**src/rtl/nms_pkg.sv**
```systemverilog
// rtl/nms_pkg.sv - shared types and constants for the non-maximum suppression stage
//
// Contents:
//   mag_t       signed 11-bit gradient magnitude
//   dir_t       quantized gradient direction (0, 45, 90, 135 degrees)
//   WIN_PIXELS  pixels per 3x3 window
//   CENTRE_IDX  raster index of the window centre
//   HIST_DEPTH  default depth of the result history
package nms_pkg;

  typedef logic signed [10:0] mag_t;

  typedef enum logic [1:0] {
    DIR_0   = 2'd0,
    DIR_45  = 2'd1,
    DIR_90  = 2'd2,
    DIR_135 = 2'd3
  } dir_t;

  localparam int WIN_PIXELS = 9;
  localparam int CENTRE_IDX = 4;
  localparam int HIST_DEPTH = 12;

endpackage

```
**src/rtl/nms_compare.sv**
```systemverilog
// rtl/nms_compare.sv - combinational keep/suppress decision for one 3x3 window
//
// Ports:
//   centre  in  magnitude of the window centre
//   dir     in  quantized gradient direction of the centre
//   win     in  the 9 window magnitudes in raster order
//   result  out centre magnitude if it is a local maximum along dir, else 0
module nms_compare
  import nms_pkg::*;
(
  input  mag_t centre,
  input  dir_t dir,
  input  mag_t win [WIN_PIXELS],
  output mag_t result
);

  mag_t nbr_a;
  mag_t nbr_b;

  // The neighbour pair lies across the edge, i.e. along the gradient.
  always_comb begin
    nbr_a = '0;
    nbr_b = '0;
    unique case (dir)
      DIR_0:   begin nbr_a = win[3]; nbr_b = win[5]; end
      DIR_45:  begin nbr_a = win[2]; nbr_b = win[6]; end
      DIR_90:  begin nbr_a = win[1]; nbr_b = win[7]; end
      DIR_135: begin nbr_a = win[0]; nbr_b = win[8]; end
      default: begin nbr_a = '0;     nbr_b = '0;     end
    endcase
  end

  // Ties keep the centre; a negative centre is never an edge.
  always_comb begin
    result = '0;
    if (!centre[10] && (centre >= nbr_a) && (centre >= nbr_b)) begin
      result = centre;
    end
  end

endmodule

```
**src/rtl/non_max_suppression.sv**
```systemverilog
// rtl/non_max_suppression.sv - Canny non-maximum suppression with a 12-deep result history
//
// Pixels of each 3x3 window arrive in raster order (k = 0..8), one per
// pixel_valid cycle. When k = 8 is accepted the centre is kept or
// suppressed and the result is shifted into processed_pixels[0].
//
// Ports:
//   clk                       in  rising-edge clock
//   rst_n                     in  asynchronous active-low reset
//   pixel_valid               in  qualifies the current pixel pair
//   Gradiant_Magnitude_Pixel  in  signed 11-bit magnitude of window pixel k
//   Direction_Pixel           in  2-bit direction of window pixel k
//   processed_pixels          out result history, index 0 newest
//   result_valid              out one-cycle pulse after each history shift
//
// Optional feature: define NMS_LOW_THRESH_EN to force kept centres below
// LOW_THRESH to 0.
module non_max_suppression
  import nms_pkg::mag_t;
  import nms_pkg::dir_t;
  import nms_pkg::WIN_PIXELS;
  import nms_pkg::CENTRE_IDX;
#(
  parameter int IMG_WIDTH   = 512,
  parameter int IMG_HEIGHT  = 512,
  parameter int WINDOW_SIZE = 3,
  parameter int HIST_DEPTH  = 12,
  parameter int LOW_THRESH  = 0
) (
  input  logic                     clk,
  input  logic                     rst_n,
  input  logic                     pixel_valid,
  input  logic signed [10:0]       Gradiant_Magnitude_Pixel,
  input  logic signed [1:0]        Direction_Pixel,
  output logic signed [10:0]       processed_pixels [0:HIST_DEPTH-1],
  output logic                     result_valid
);

  if (WINDOW_SIZE != 3 || IMG_WIDTH < 1 || IMG_HEIGHT < 1 || HIST_DEPTH < 1 ||
      LOW_THRESH > 1023 || LOW_THRESH < -1024) begin : g_bad_cfg
    $error("non_max_suppression: unsupported configuration");
  end

  localparam int LAST_IDX = WIN_PIXELS - 1;

  logic [3:0] cnt_q, cnt_d;
  mag_t       win_mag_q [LAST_IDX];
  mag_t       win_mag_d [LAST_IDX];
  dir_t       dir_q, dir_d;
  mag_t       hist_q [HIST_DEPTH];
  mag_t       hist_d [HIST_DEPTH];
  logic       valid_q, valid_d;

  mag_t       win_all [WIN_PIXELS];
  mag_t       cmp_res;
  mag_t       kept;

  // Stored pixels k = 0..7 plus the live pixel as k = 8.
  always_comb begin
    for (int i = 0; i < LAST_IDX; i++) begin
      win_all[i] = win_mag_q[i];
    end
    win_all[LAST_IDX] = Gradiant_Magnitude_Pixel;
  end

  nms_compare u_compare (
    .centre (win_mag_q[CENTRE_IDX]),
    .dir    (dir_q),
    .win    (win_all),
    .result (cmp_res)
  );

`ifdef NMS_LOW_THRESH_EN
  assign kept = (cmp_res < mag_t'(LOW_THRESH)) ? '0 : cmp_res;
`else
  assign kept = cmp_res;
`endif

  always_comb begin
    cnt_d     = cnt_q;
    win_mag_d = win_mag_q;
    dir_d     = dir_q;
    hist_d    = hist_q;
    valid_d   = 1'b0;
    if (pixel_valid) begin
      if (cnt_q == 4'(LAST_IDX)) begin
        cnt_d   = '0;
        valid_d = 1'b1;
        for (int i = HIST_DEPTH - 1; i > 0; i--) begin
          hist_d[i] = hist_q[i-1];
        end
        hist_d[0] = kept;
      end else begin
        win_mag_d[cnt_q[2:0]] = Gradiant_Magnitude_Pixel;
        if (cnt_q == 4'(CENTRE_IDX)) begin
          dir_d = dir_t'(Direction_Pixel);
        end
        cnt_d = cnt_q + 4'd1;
      end
    end
  end

  always_ff @(posedge clk or negedge rst_n) begin
    if (!rst_n) begin
      cnt_q   <= '0;
      dir_q   <= dir_t'(2'd0);
      valid_q <= 1'b0;
      for (int i = 0; i < LAST_IDX; i++) begin
        win_mag_q[i] <= '0;
      end
      for (int i = 0; i < HIST_DEPTH; i++) begin
        hist_q[i] <= '0;
      end
    end else begin
      cnt_q     <= cnt_d;
      dir_q     <= dir_d;
      valid_q   <= valid_d;
      win_mag_q <= win_mag_d;
      hist_q    <= hist_d;
    end
  end

  always_comb begin
    for (int i = 0; i < HIST_DEPTH; i++) begin
      processed_pixels[i] = hist_q[i];
    end
  end

  assign result_valid = valid_q;

endmodule

```
**config.mk**
```make
export PLATFORM = asap7
export DESIGN_NAME = non_max_suppression
export DESIGN_NICKNAME = d
export VERILOG_FILES = /design/src/rtl/nms_pkg.sv /design/src/rtl/nms_compare.sv /design/src/rtl/non_max_suppression.sv
export SDC_FILE = /design/constraint.sdc
export NUM_CORES = 1
export LEC_CHECK = 0
export ABC_AREA = 0
export BUFFER_PORTS_ARGS = -buffer_cell BUFx2_ASAP7_75t_R
export CAP_MARGIN = 20
export CORE_MARGIN = 1
export CORE_UTILIZATION = 24
export CORNER = TC
export CTS_CLUSTER_SIZE = 8
export DETAILED_ROUTE_END_ITERATION = 6
export SYNTH_ARGS = -nofsm -noshare
export SYNTH_HDL_FRONTEND = slang
export SYNTH_SLANG_ARGS = --single-unit
```
**constraint.sdc**
```tcl
# times in ps, capacitances in fF
create_clock -name clk -period 390 [get_ports clk]
set_input_delay 19.5 -clock clk [delete_from_list [all_inputs] [get_ports clk]]
set_output_delay 19.5 -clock clk [all_outputs]
set_load 2 [all_outputs]
```
==> results of run 1 <==
[synthesized netlist by cell type, types with 14 or more instances]
master       count  area share (%)
OA211x2         19             1.4
DFFASRHQNx1    215              52
OA21x2         139             9.0
AND2x2          38             2.1
OR3x1           14            0.78
AO21x1         205              11
NOR2x1          75             4.2
NAND2x1         51             2.8
INVx1          152             4.2
BUFx2           91             4.2
[state kept, by name, summed over array words and instances, names as in the netlist]
signal            flops
win_all              88
cnt_q                 4
result_valid          1
dir_q                 2
processed_pixels    120
[power breakdown]
part	switching, W	internal (W)
registers	0.000184	0.00112
clock network	0.000280	0.000503
logic	0.000982	0.00102
total	0.00145	0.00264
[layer usage]
metal  GRT usage (%)  up-vias  routed length [um]
M1                 -     4118                   -
M7                 0        -                   0
M3              11.4      629                1770
M4              1.90      104                 398
M5             0.985        0                 108
M6                 0        0                   0
M2              14.5     6429                1550
[stage by stage]
stage / cells / setup TNS [ps]
6_report: 1727 / 0
4_1_cts: 1722 / 0
3_3_place_gp: 1626 / -8.37
5_1_grt: 1727 / 0
3_5_place_dp: 1626 / -36.1
2_1_floorplan: 1322 / 0
[area by class of cell]
cell class	instances	share of cell area, %
well taps	236	3.54
clock buffers	31	4.76
repair buffers	234	9.65
flip-flops and latches	215	41.9
clock inverters	1	0.195
multi-input cells	630	31.4
tie cells	227	5.10
inverters	153	3.48
[worst min-delay path, delay by kind of cell]
family | cells | cell delay (ps)
buf+inv | 6 | 107
[how the worst min path moves through the flow]
| stage | start | end | slack, ps | cells after the start |
|---|---|---|---|---|
| after floorplan | rst_n | cnt_q[0]$_DFFE_PN0P_ | -2 | 0 |
| after global routing | rst_n | processed_pixels[18]$_DFFE_PN0P_ | 4 | 6 |
| after global placement | rst_n | processed_pixels[9]$_DFFE_PN0P_ | 42 | 1 |
| after CTS | rst_n | processed_pixels[18]$_DFFE_PN0P_ | 3 | 6 |
| after detailed placement | rst_n | processed_pixels[9]$_DFFE_PN0P_ | 41 | 1 |
| final | rst_n | processed_pixels[18]$_DFFE_PN0P_ | 6 | 6 |
[cells by family after synthesis]
logic type / share of synthesized area [%]
simple gates: 12.3
xor+xnor: 0.929
compound gates: 25.2
flops: 51.9
buf+inv: 9.24
fa+ha+maj: 0.418
other cells: 0.0557
[repair_timing]
action	CTS	global route
setup buffers	3	2
gates cloned	1	3
pin swaps	0	6
setup endpoints to repair	10	10
endpoints found under the hold margin	184	0
hold buffers	60	0
==> impl_metrics.py, run 1 <==
metrics = {
    "setup_path": {
        "start_kind": "flop",
        "critPathSlowestCell": "DFFASRHQNx1",
        "crit_required_ps": 464,
        "r2r-end": "processed_pixels[122]$_DFFE_PN0P_",
        "crit_chain": "BUFx6f, BUFx6f, AND2x2, AO21x2, NAND3x1, AND4x1, AND5x1, AND5x2, OA31x2, AO32x1",
        "endpoint": "processed_pixels[122]$_DFFE_PN0P_",
        "crit_top_cell": "BUFx6f",
        "cp_max_fo": 5,
        "worstReg2RegStart": "dir_q[0]$_DFFE_PN0P_",
        "cp.arrival_ps": 457,
        "path_buf_inv": 2,
        "endpoint_kind": "flop",
        "worstRegToRegCells": 10,
        "cp_num_cells": 10,
        "cp-startpoint": "dir_q[0]$_DFFE_PN0P_",
        "ff2ff_setup_slack_ps": 7,
        "worstSetupPathType": "flop to flop",
        "crit_family": "simple AND/OR/NAND/NOR gates",
        "slowest_delay_ps": 63,
    },
    "timing": {
        "min_period_ps": 383,
        "skew_ps": 10.8,
        "finalSetupViolations": 0,
        "report.final.hold_viol_count": 0,
        "drv_slew": 0,
        "hold_ws_ps": 5.75,
        "worst_slack_ps": 6.74,
        "tightest_slew_ps": 185,
        "fmax_mhz": 2610,
        "relSlewSlack_pct": 42.3,
        "period_share_pct": 98.3,
        "rsz0062_at_grt": "no",
    },
    "routing": {
        "drt_iter0_drc": 241,
        "post_drt_wl_per_cell_um": 2.22,
        "num_vias": 11280,
        "routed_wl_um": 3830,
        "postRouteAntennaNets": 0,
        "drt_pass1_iterations": 4,
        "drc": 0,
        "viasPerCell": 6.53,
    },
    "die": {
        "dieHeight_um": 27.6,
        "io_pins": 149,
        "num_rows": 94,
        "die_area_um2": 760,
        "die_x_um": 27.6,
        "start_util_pct": 24.2,
        "fp.coreArea_um2": 648,
    },
    "final_layout": {
        "syn_to_final_growth_pct": 24.0,
        "fillers": 2919,
        "fin_nets": 1507,
        "diodes": 0,
        "layout_common_cells": "DFFASRHQNx1, TIEHIx1, AO21x1",
        "postLayoutCellArea_um2": 195,
        "seqCellArea_um2": 81.5,
        "final_layout_size_suffix_gt1_share_pct": 33.1,
        "post-route-util_pct": 30.0,
        "multiInputGateArea_um2": 61.1,
    },
    "synth": {
        "ys_seq_area_share_pct": 51.9,
        "synth_warnings": 1,
        "ys_ff_latch": 215,
        "synth_cells": 1097,
        "ys_types": 38,
        "synth_area_per_cell_um2": 0.143,
        "synth_area_um2": 157,
        "synth_ff_type": "DFFASRHQNx1",
        "synth_async_sr_flop_share_pct": 100,
    },
    "clocking": {
        "numCtsBuffers": 30,
        "cts_tree": "done",
        "cts.clk_slew.worst_paths_ps": 11,
        "htree_levels": 1,
        "cts_num_sinks": 215,
        "clockRootBuffer": "BUFx8",
        "clk_latency_ps": 98,
        "clockBufferDepth": 3,
    },
    "global_route": {
        "grt_first_pass_wirelength_um": 5760,
        "grt_overflow": 0,
        "grt_usage_pct": 5.88,
        "grt_max_degree": 89,
        "grt_pass1_vias": 10032,
    },
    "power_and_ir_drop": {
        "powerDensity_nw_per_um2": 21000,
        "p_leak_nw": 127,
        "ir_drop_mv": 6.66,
        "total_power_w": 0.00408,
    },
    "placement": {
        "gp_congestion": 0.569,
        "io_buffers": 136,
        "hpwlAfterDp_um": 2530,
        "pre_cts_slack_ps": -4.41,
        "place_area_um2": 179,
    },
    "flow_run": {
        "cap_violations": 0,
    },
    "outcome": {
        "status": "finished, final reports clean",
    },
    "min_path": {
        "hp-class": "primary input to async pin",
    },
}
Power figures use the tool's default switching activity.
==> inputs of run 2 (changes only) <==
--- a/config.mk
+++ b/config.mk
@@ -9,7 +9,7 @@
 export BUFFER_PORTS_ARGS = -buffer_cell BUFx2_ASAP7_75t_R
 export CAP_MARGIN = 20
 export CORE_MARGIN = 1
-export CORE_UTILIZATION = 24
+export CORE_UTILIZATION = 35
 export CORNER = TC
 export CTS_CLUSTER_SIZE = 8
 export DETAILED_ROUTE_END_ITERATION = 6
==> impl_metrics.py, run 2 (synthesis results as in run 1) <==
metrics = {
    "routing": {
        "dr_wl_m3_um": 1780,
        "dr_wl_m4_um": 290,
        "routed_wl_um": 3600,
        "num_vias": 11053,
        "post_drt_wl_per_cell_um": 2.19,
        "top_layer": "M5",
        "drt_iter0_drc": 309,
        "drt_pass1_iterations": 3,
        "drc": 0,
        "wl_m2_um": 1420,
        "viasPerCell": 6.73,
        "postRouteAntennaNets": 0,
    },
    "setup_path": {
        "critPathSlowestCell": "DFFASRHQNx1",
        "cp.arrival_ps": 463,
        "start_kind": "flop",
        "ff2ff_setup_slack_ps": 10,
        "worstSetupPathType": "flop to flop",
        "crit_family": "simple AND/OR/NAND/NOR gates",
        "cp_num_cells": 9,
        "r2r-end": "processed_pixels[125]$_DFFE_PN0P_",
        "worstReg2RegStart": "dir_q[0]$_DFFE_PN0P_",
        "cp_max_fo": 8,
        "slowest_delay_ps": 76,
        "path_buf_inv": 1,
        "worstRegToRegCells": 9,
        "crit_required_ps": 473,
        "endpoint_kind": "flop",
        "crit_chain": "BUFx3, AND2x2, AO21x1, NAND3x1, AND4x1, AND5x1, AND5x2, OA31x2, AO32x1",
    },
    "global_route": {
        "grt_overflow": 0,
        "grt_pass1_vias": 10153,
        "grt_usage_pct": 8.01,
        "grt_first_pass_wirelength_um": 5550,
        "grt_max_degree": 111,
    },
    "clocking": {
        "htree_levels": 1,
        "clockRootBuffer": "BUFx4",
        "cts.clk_slew.worst_paths_ps": 14,
        "clk_latency_ps": 106,
        "clockBufferDepth": 3,
        "cts_num_sinks": 215,
        "numCtsBuffers": 31,
        "cts_tree": "done",
        "postCtsSetupRepairBufs": 0,
    },
    "die": {
        "dieHeight_um": 23.2,
        "io_pins": 149,
        "die_area_um2": 537,
        "fp.coreArea_um2": 445,
        "start_util_pct": 35.3,
        "die_x_um": 23.2,
        "num_rows": 78,
    },
    "final_layout": {
        "layout_common_cells": "DFFASRHQNx1, TIEHIx1, AO21x1",
        "fillers": 2216,
        "final_layout_size_suffix_gt1_share_pct": 32.9,
        "syn_to_final_growth_pct": 19.4,
        "fin_nets": 1501,
        "largest_reg_flops": 120,
        "finalNonFillerCells": 1643,
        "diodes": 0,
    },
    "min_path": {
        "hp-class": "primary input to flop",
        "holdPathEnd": "win_all[80]$_DFFE_PN0P_",
        "hold_start": "Gradiant_Magnitude_Pixel[3]",
        "holdPathStages": 5,
    },
    "placement": {
        "hpwlAfterDp_um": 2350,
        "io_buffers": 136,
        "pre_cts_slack_ps": 9.67,
        "gp_congestion": 0.532,
        "dpl.cell_count": 1545,
    },
    "timing": {
        "rsz0062_at_grt": "no",
        "skew_ps": 8.37,
        "tightest_slew_ps": 221,
        "finalSetupViolations": 0,
        "fmax_mhz": 2630,
        "report.final.hold_viol_count": 0,
        "relSlewSlack_pct": 31.0,
        "period_share_pct": 97.4,
        "finalSetupTns_ps": 0,
        "min_period_ps": 380,
        "drv_slew": 0,
        "worst_slack_ps": 9.97,
    },
    "power_and_ir_drop": {
        "total_power_w": 0.00377,
        "powerDensity_nw_per_um2": 20100,
        "p_leak_nw": 118,
        "ir_drop_mv": 5.89,
    },
    "flow_run": {
        "cap_violations": 0,
    },
    "outcome": {
        "status": "finished, final reports clean",
    },
}
[run 2: cell count changes in the layout (fill, tap and decap cells not counted), moves of 2 or more]
cell and delta:
BUFx16f -27, BUFx3 -7, BUFx12f -2, BUFx2 +2, BUFx4f -2, BUFx4 +3, BUFx8 +26
[run 2: cell type report]
cell class | count | area [um^2] | area share (%)
multi-input cells | 630 | 61.1 | 32.6
clock inverters | 2 | 0.204 | 0.109
well taps | 156 | 4.55 | 2.43
tie cells | 227 | 9.93 | 5.30
clock buffers | 33 | 5.55 | 2.96
inverters | 153 | 6.75 | 3.60
repair buffers | 227 | 17.8 | 9.50
flip-flops and latches | 215 | 81.5 | 43.5
[run 2: what timing repair did]
action,CTS,global route
endpoints found under the hold margin,308,0
endpoints found under the setup margin,0,10
hold buffers,62,0
gates resized for setup,0,1
[run 2: how the worst max path moves through the flow]
stage / to / start / slack (ps)
final: processed_pixels[125]$_DFFE_PN0P_ / dir_q[0]$_DFFE_PN0P_ / 10
after detailed placement: processed_pixels[125]$_DFFE_PN0P_ / dir_q[1]$_DFFE_PN0P_ / 10
after floorplan: processed_pixels[121]$_DFFE_PN0P_ / dir_q[0]$_DFFE_PN0P_ / 25
after global routing: processed_pixels[125]$_DFFE_PN0P_ / dir_q[0]$_DFFE_PN0P_ / 1
after CTS: processed_pixels[125]$_DFFE_PN0P_ / dir_q[1]$_DFFE_PN0P_ / 8
after global placement: processed_pixels[125]$_DFFE_PN0P_ / dir_q[0]$_DFFE_PN0P_ / 14
[run 2: metal layers]
layer  up-vias  GRT usage [%]
M7           -              0
M6           0              0
M5           0           1.49
M4         118           1.66
M3         565           16.5
M2        6261           19.5
M1        4109              -
[run 2: worst register-to-register path, stage by stage, from the launching register on]
cell         delay, ps
DFFASRHQNx1         76
BUFx3               36
AND2x2              23
AO21x1              28
NAND3x1             20
AND4x1              33
AND5x1              44
AND5x2              39
OA31x2              34
AO32x1              26
[run 2: power breakdown]
group | internal (W) | leakage [nW] | switching [W] | total (W)
clock | 0.000275 | 7.78 | 0.000229 | 0.000505
combinational | 0.00100 | 72.9 | 0.000959 | 0.00196
sequential | 0.00111 | 37.7 | 0.000184 | 0.00130
[run 2: through the flow]
stage | cell area [um^2] | hold WS [ps] | utilization, %
final | 187 | 5.04 | 42.1
after global routing | 187 | 0.0895 | 42.1
after CTS | 187 | 1.01 | 42.1
after detailed placement | 177 | 30.5 | 39.8
after global placement | 177 | 30.2 | 39.8
after floorplan | 167 | -1.66 | -
==> inputs of run 3 (changes only) <==
--- a/config.mk
+++ b/config.mk
@@ -8,11 +8,14 @@
 export ABC_AREA = 0
 export BUFFER_PORTS_ARGS = -buffer_cell BUFx2_ASAP7_75t_R
 export CAP_MARGIN = 20
+export CORE_ASPECT_RATIO = 0.6
 export CORE_MARGIN = 1
-export CORE_UTILIZATION = 35
+export CORE_UTILIZATION = 48
 export CORNER = TC
 export CTS_CLUSTER_SIZE = 8
 export DETAILED_ROUTE_END_ITERATION = 6
+export PLACE_DENSITY = 0.7
+export SLEW_MARGIN = 20
 export SYNTH_ARGS = -nofsm -noshare
 export SYNTH_HDL_FRONTEND = slang
 export SYNTH_SLANG_ARGS = --single-unit
==> impl_metrics.py, run 3 (synthesis results as in run 1) <==
metrics = {
    "routing": {
        "num_vias": 11770,
        "postRouteAntennaNets": 0,
        "routed_wl_um": 3680,
        "viasPerCell": 7.42,
        "drt_iter0_drc": 359,
        "wl_m2_um": 1490,
        "dr_wl_m4_um": 482,
        "drt_pass1_iterations": 4,
        "drc": 0,
        "post_drt_wl_per_cell_um": 2.32,
        "dr_wl_m3_um": 1600,
    },
    "power_and_ir_drop": {
        "p_sw_w": 0.00145,
        "switching_share_pct": 35.4,
        "p_int_w": 0.00265,
        "total_power_w": 0.00410,
        "p_leak_nw": 127,
        "ir_drop_mv": 5.45,
        "combPwrFrac_pct": 48.8,
        "power_frac_clock_pct": 19.3,
        "powerDensity_nw_per_um2": 21500,
        "p_seq_share_pct": 31.9,
    },
    "die": {
        "num_rows": 51,
        "fp.coreArea_um2": 320,
        "dieHeight_um": 16.0,
        "start_util_pct": 49.0,
        "io_pins": 149,
        "die_x_um": 25.3,
        "die_area_um2": 406,
    },
    "setup_path": {
        "cp.arrival_ps": 467,
        "endpoint_kind": "flop",
        "crit_required_ps": 459,
        "start_kind": "flop",
        "worstSetupPathType": "flop to flop",
        "cp_max_fo": 6,
    },
    "timing": {
        "skew_ps": 11.6,
        "relSlewSlack_pct": 14.2,
        "min_period_ps": 398,
        "fmax_mhz": 2510,
        "tightest_slew_ps": 274,
        "worst_slack_ps": -7.75,
        "finalSetupViolations": 10,
        "rsz0062_at_grt": "yes",
        "drv_slew": 0,
        "period_share_pct": 102,
        "report.final.hold_viol_count": 0,
    },
    "clocking": {
        "htree_levels": 1,
        "numCtsBuffers": 30,
        "cts.clk_slew.worst_paths_ps": 10,
        "clockBufferDepth": 3,
        "cts_num_sinks": 215,
        "clockRootBuffer": "BUFx8",
        "cts_tree": "done",
        "clk_latency_ps": 97,
    },
    "placement": {
        "gp_congestion": 0.580,
        "dpl.cell_count": 1488,
        "hpwlAfterDp_um": 2370,
        "io_buffers": 136,
    },
    "global_route": {
        "grt_pass1_vias": 10137,
        "grt_use_m4_pct": 2.73,
        "top_usage_layer": "M2",
        "grtUsagem2_pct": 29.7,
        "grt_first_pass_wirelength_um": 5630,
        "grt_overflow": 0,
        "grtUsagem3_pct": 18.6,
        "grt_max_degree": 111,
        "grt_usage_pct": 10.7,
    },
    "final_layout": {
        "final_layout_size_suffix_gt1_share_pct": 32.7,
        "diodes": 0,
        "finalNonFillerCells": 1586,
        "layout_common_cells": "DFFASRHQNx1, TIEHIx1, AO21x1",
        "syn_to_final_growth_pct": 21.2,
        "fin_nets": 1500,
        "largest_reg_flops": 120,
    },
    "flow_run": {
        "cap_violations": 0,
    },
    "outcome": {
        "violations": "negative setup slack",
        "status": "finished with violations",
    },
    "min_path": {
        "hp-class": "primary input to flop",
    },
}
## run 3: cell types whose count changed in the layout (fill, tap and decap cells not counted), moves of 2 or more
cell | previous run | this run
BUFx8 | 30 | 4
BUFx16f | 0 | 28
BUFx12f | 0 | 2
BUFx2 | 197 | 195
BUFx3 | 17 | 15
BUFx4 | 3 | 1
## run 3: metal layers
metal	vias up	part of all wire, %
M7	-	0
M6	0	0
M5	2	3.1
M4	144	13
M3	920	43
M2	6599	40
M1	4105	-
## run 3: final timing paths
path,startpoint,endpoint,slack (ps),depth (start not counted)
min,Direction_Pixel[1],dir_q[1]$_DFFE_PN0P_,7,6
min in group asynchronous,rst_n,win_all[31]$_DFFE_PN0P_,17,6
max,dir_q[0]$_DFFE_PN0P_,processed_pixels[129]$_DFFE_PN0P_,-8,10
max reg2reg,dir_q[0]$_DFFE_PN0P_,processed_pixels[129]$_DFFE_PN0P_,-8,10
min reg2reg,processed_pixels[73]$_DFFE_PN0P_,processed_pixels[62]$_DFFE_PN0P_,65,2
max in group asynchronous,rst_n,processed_pixels[5]$_DFFE_PN0P_,266,7
## run 3: cell type report
cell class	count	area [um^2]
tap	102	2.97
tie	227	9.93
clock buffer	32	9.58
timing repair buffer	227	18.4
multi-input combinational	630	61.1
inverter	153	6.74
sequential	215	81.5
fill	1686	130
## run 3: power groups by stage
stage | Clock, W | Combinational, W | Sequential [W]
finish | 0.000790 | 0.00200 | 0.00131
global placement | 0 | 0.00191 | 0.00131
CTS | 0.000794 | 0.00200 | 0.00130
global route | 0.000818 | 0.00209 | 0.00132
floorplan | 0 | 0.00158 | 0.00128
detailed placement | 0 | 0.00193 | 0.00131
## run 3: timing repair
| item | CTS | global route |
|---|---|---|
| hold buffers | 60 | 0 |
| setup buffers | 1 | 0 |
| gates cloned | 5 | 0 |
| hold endpoints to repair | 177 | 0 |
| endpoints found under the setup margin | 10 | 10 |
| pin swaps | 2 | 0 |
## run 3: through the flow
stage                     cell area (um^2)  setup TNS (ps)  util, %  setup slack [ps]  hold slack (ps)
after floorplan                        167               0        -              25.4            -1.66
after global routing                   190            -121     59.3             -13.4             4.26
after detailed placement               175               0     54.7              2.83             30.1
after CTS                              190           -14.5     59.3             -2.89             3.33
after global placement                 175               0     54.7              7.42             29.9
final                                  190           -62.8     59.3             -7.75             7.32
## run 3: critical path, cell delays in order, from the launching register on
cell	delay, ps
DFFASRHQNx1	68
BUFx3	30
BUFx6f	21
AND2x2	21
AO21x1	30
NAND3x1	17
AND4x1	34
AND5x1	44
AND5x2	38
OA31x2	35
AO32x1	26
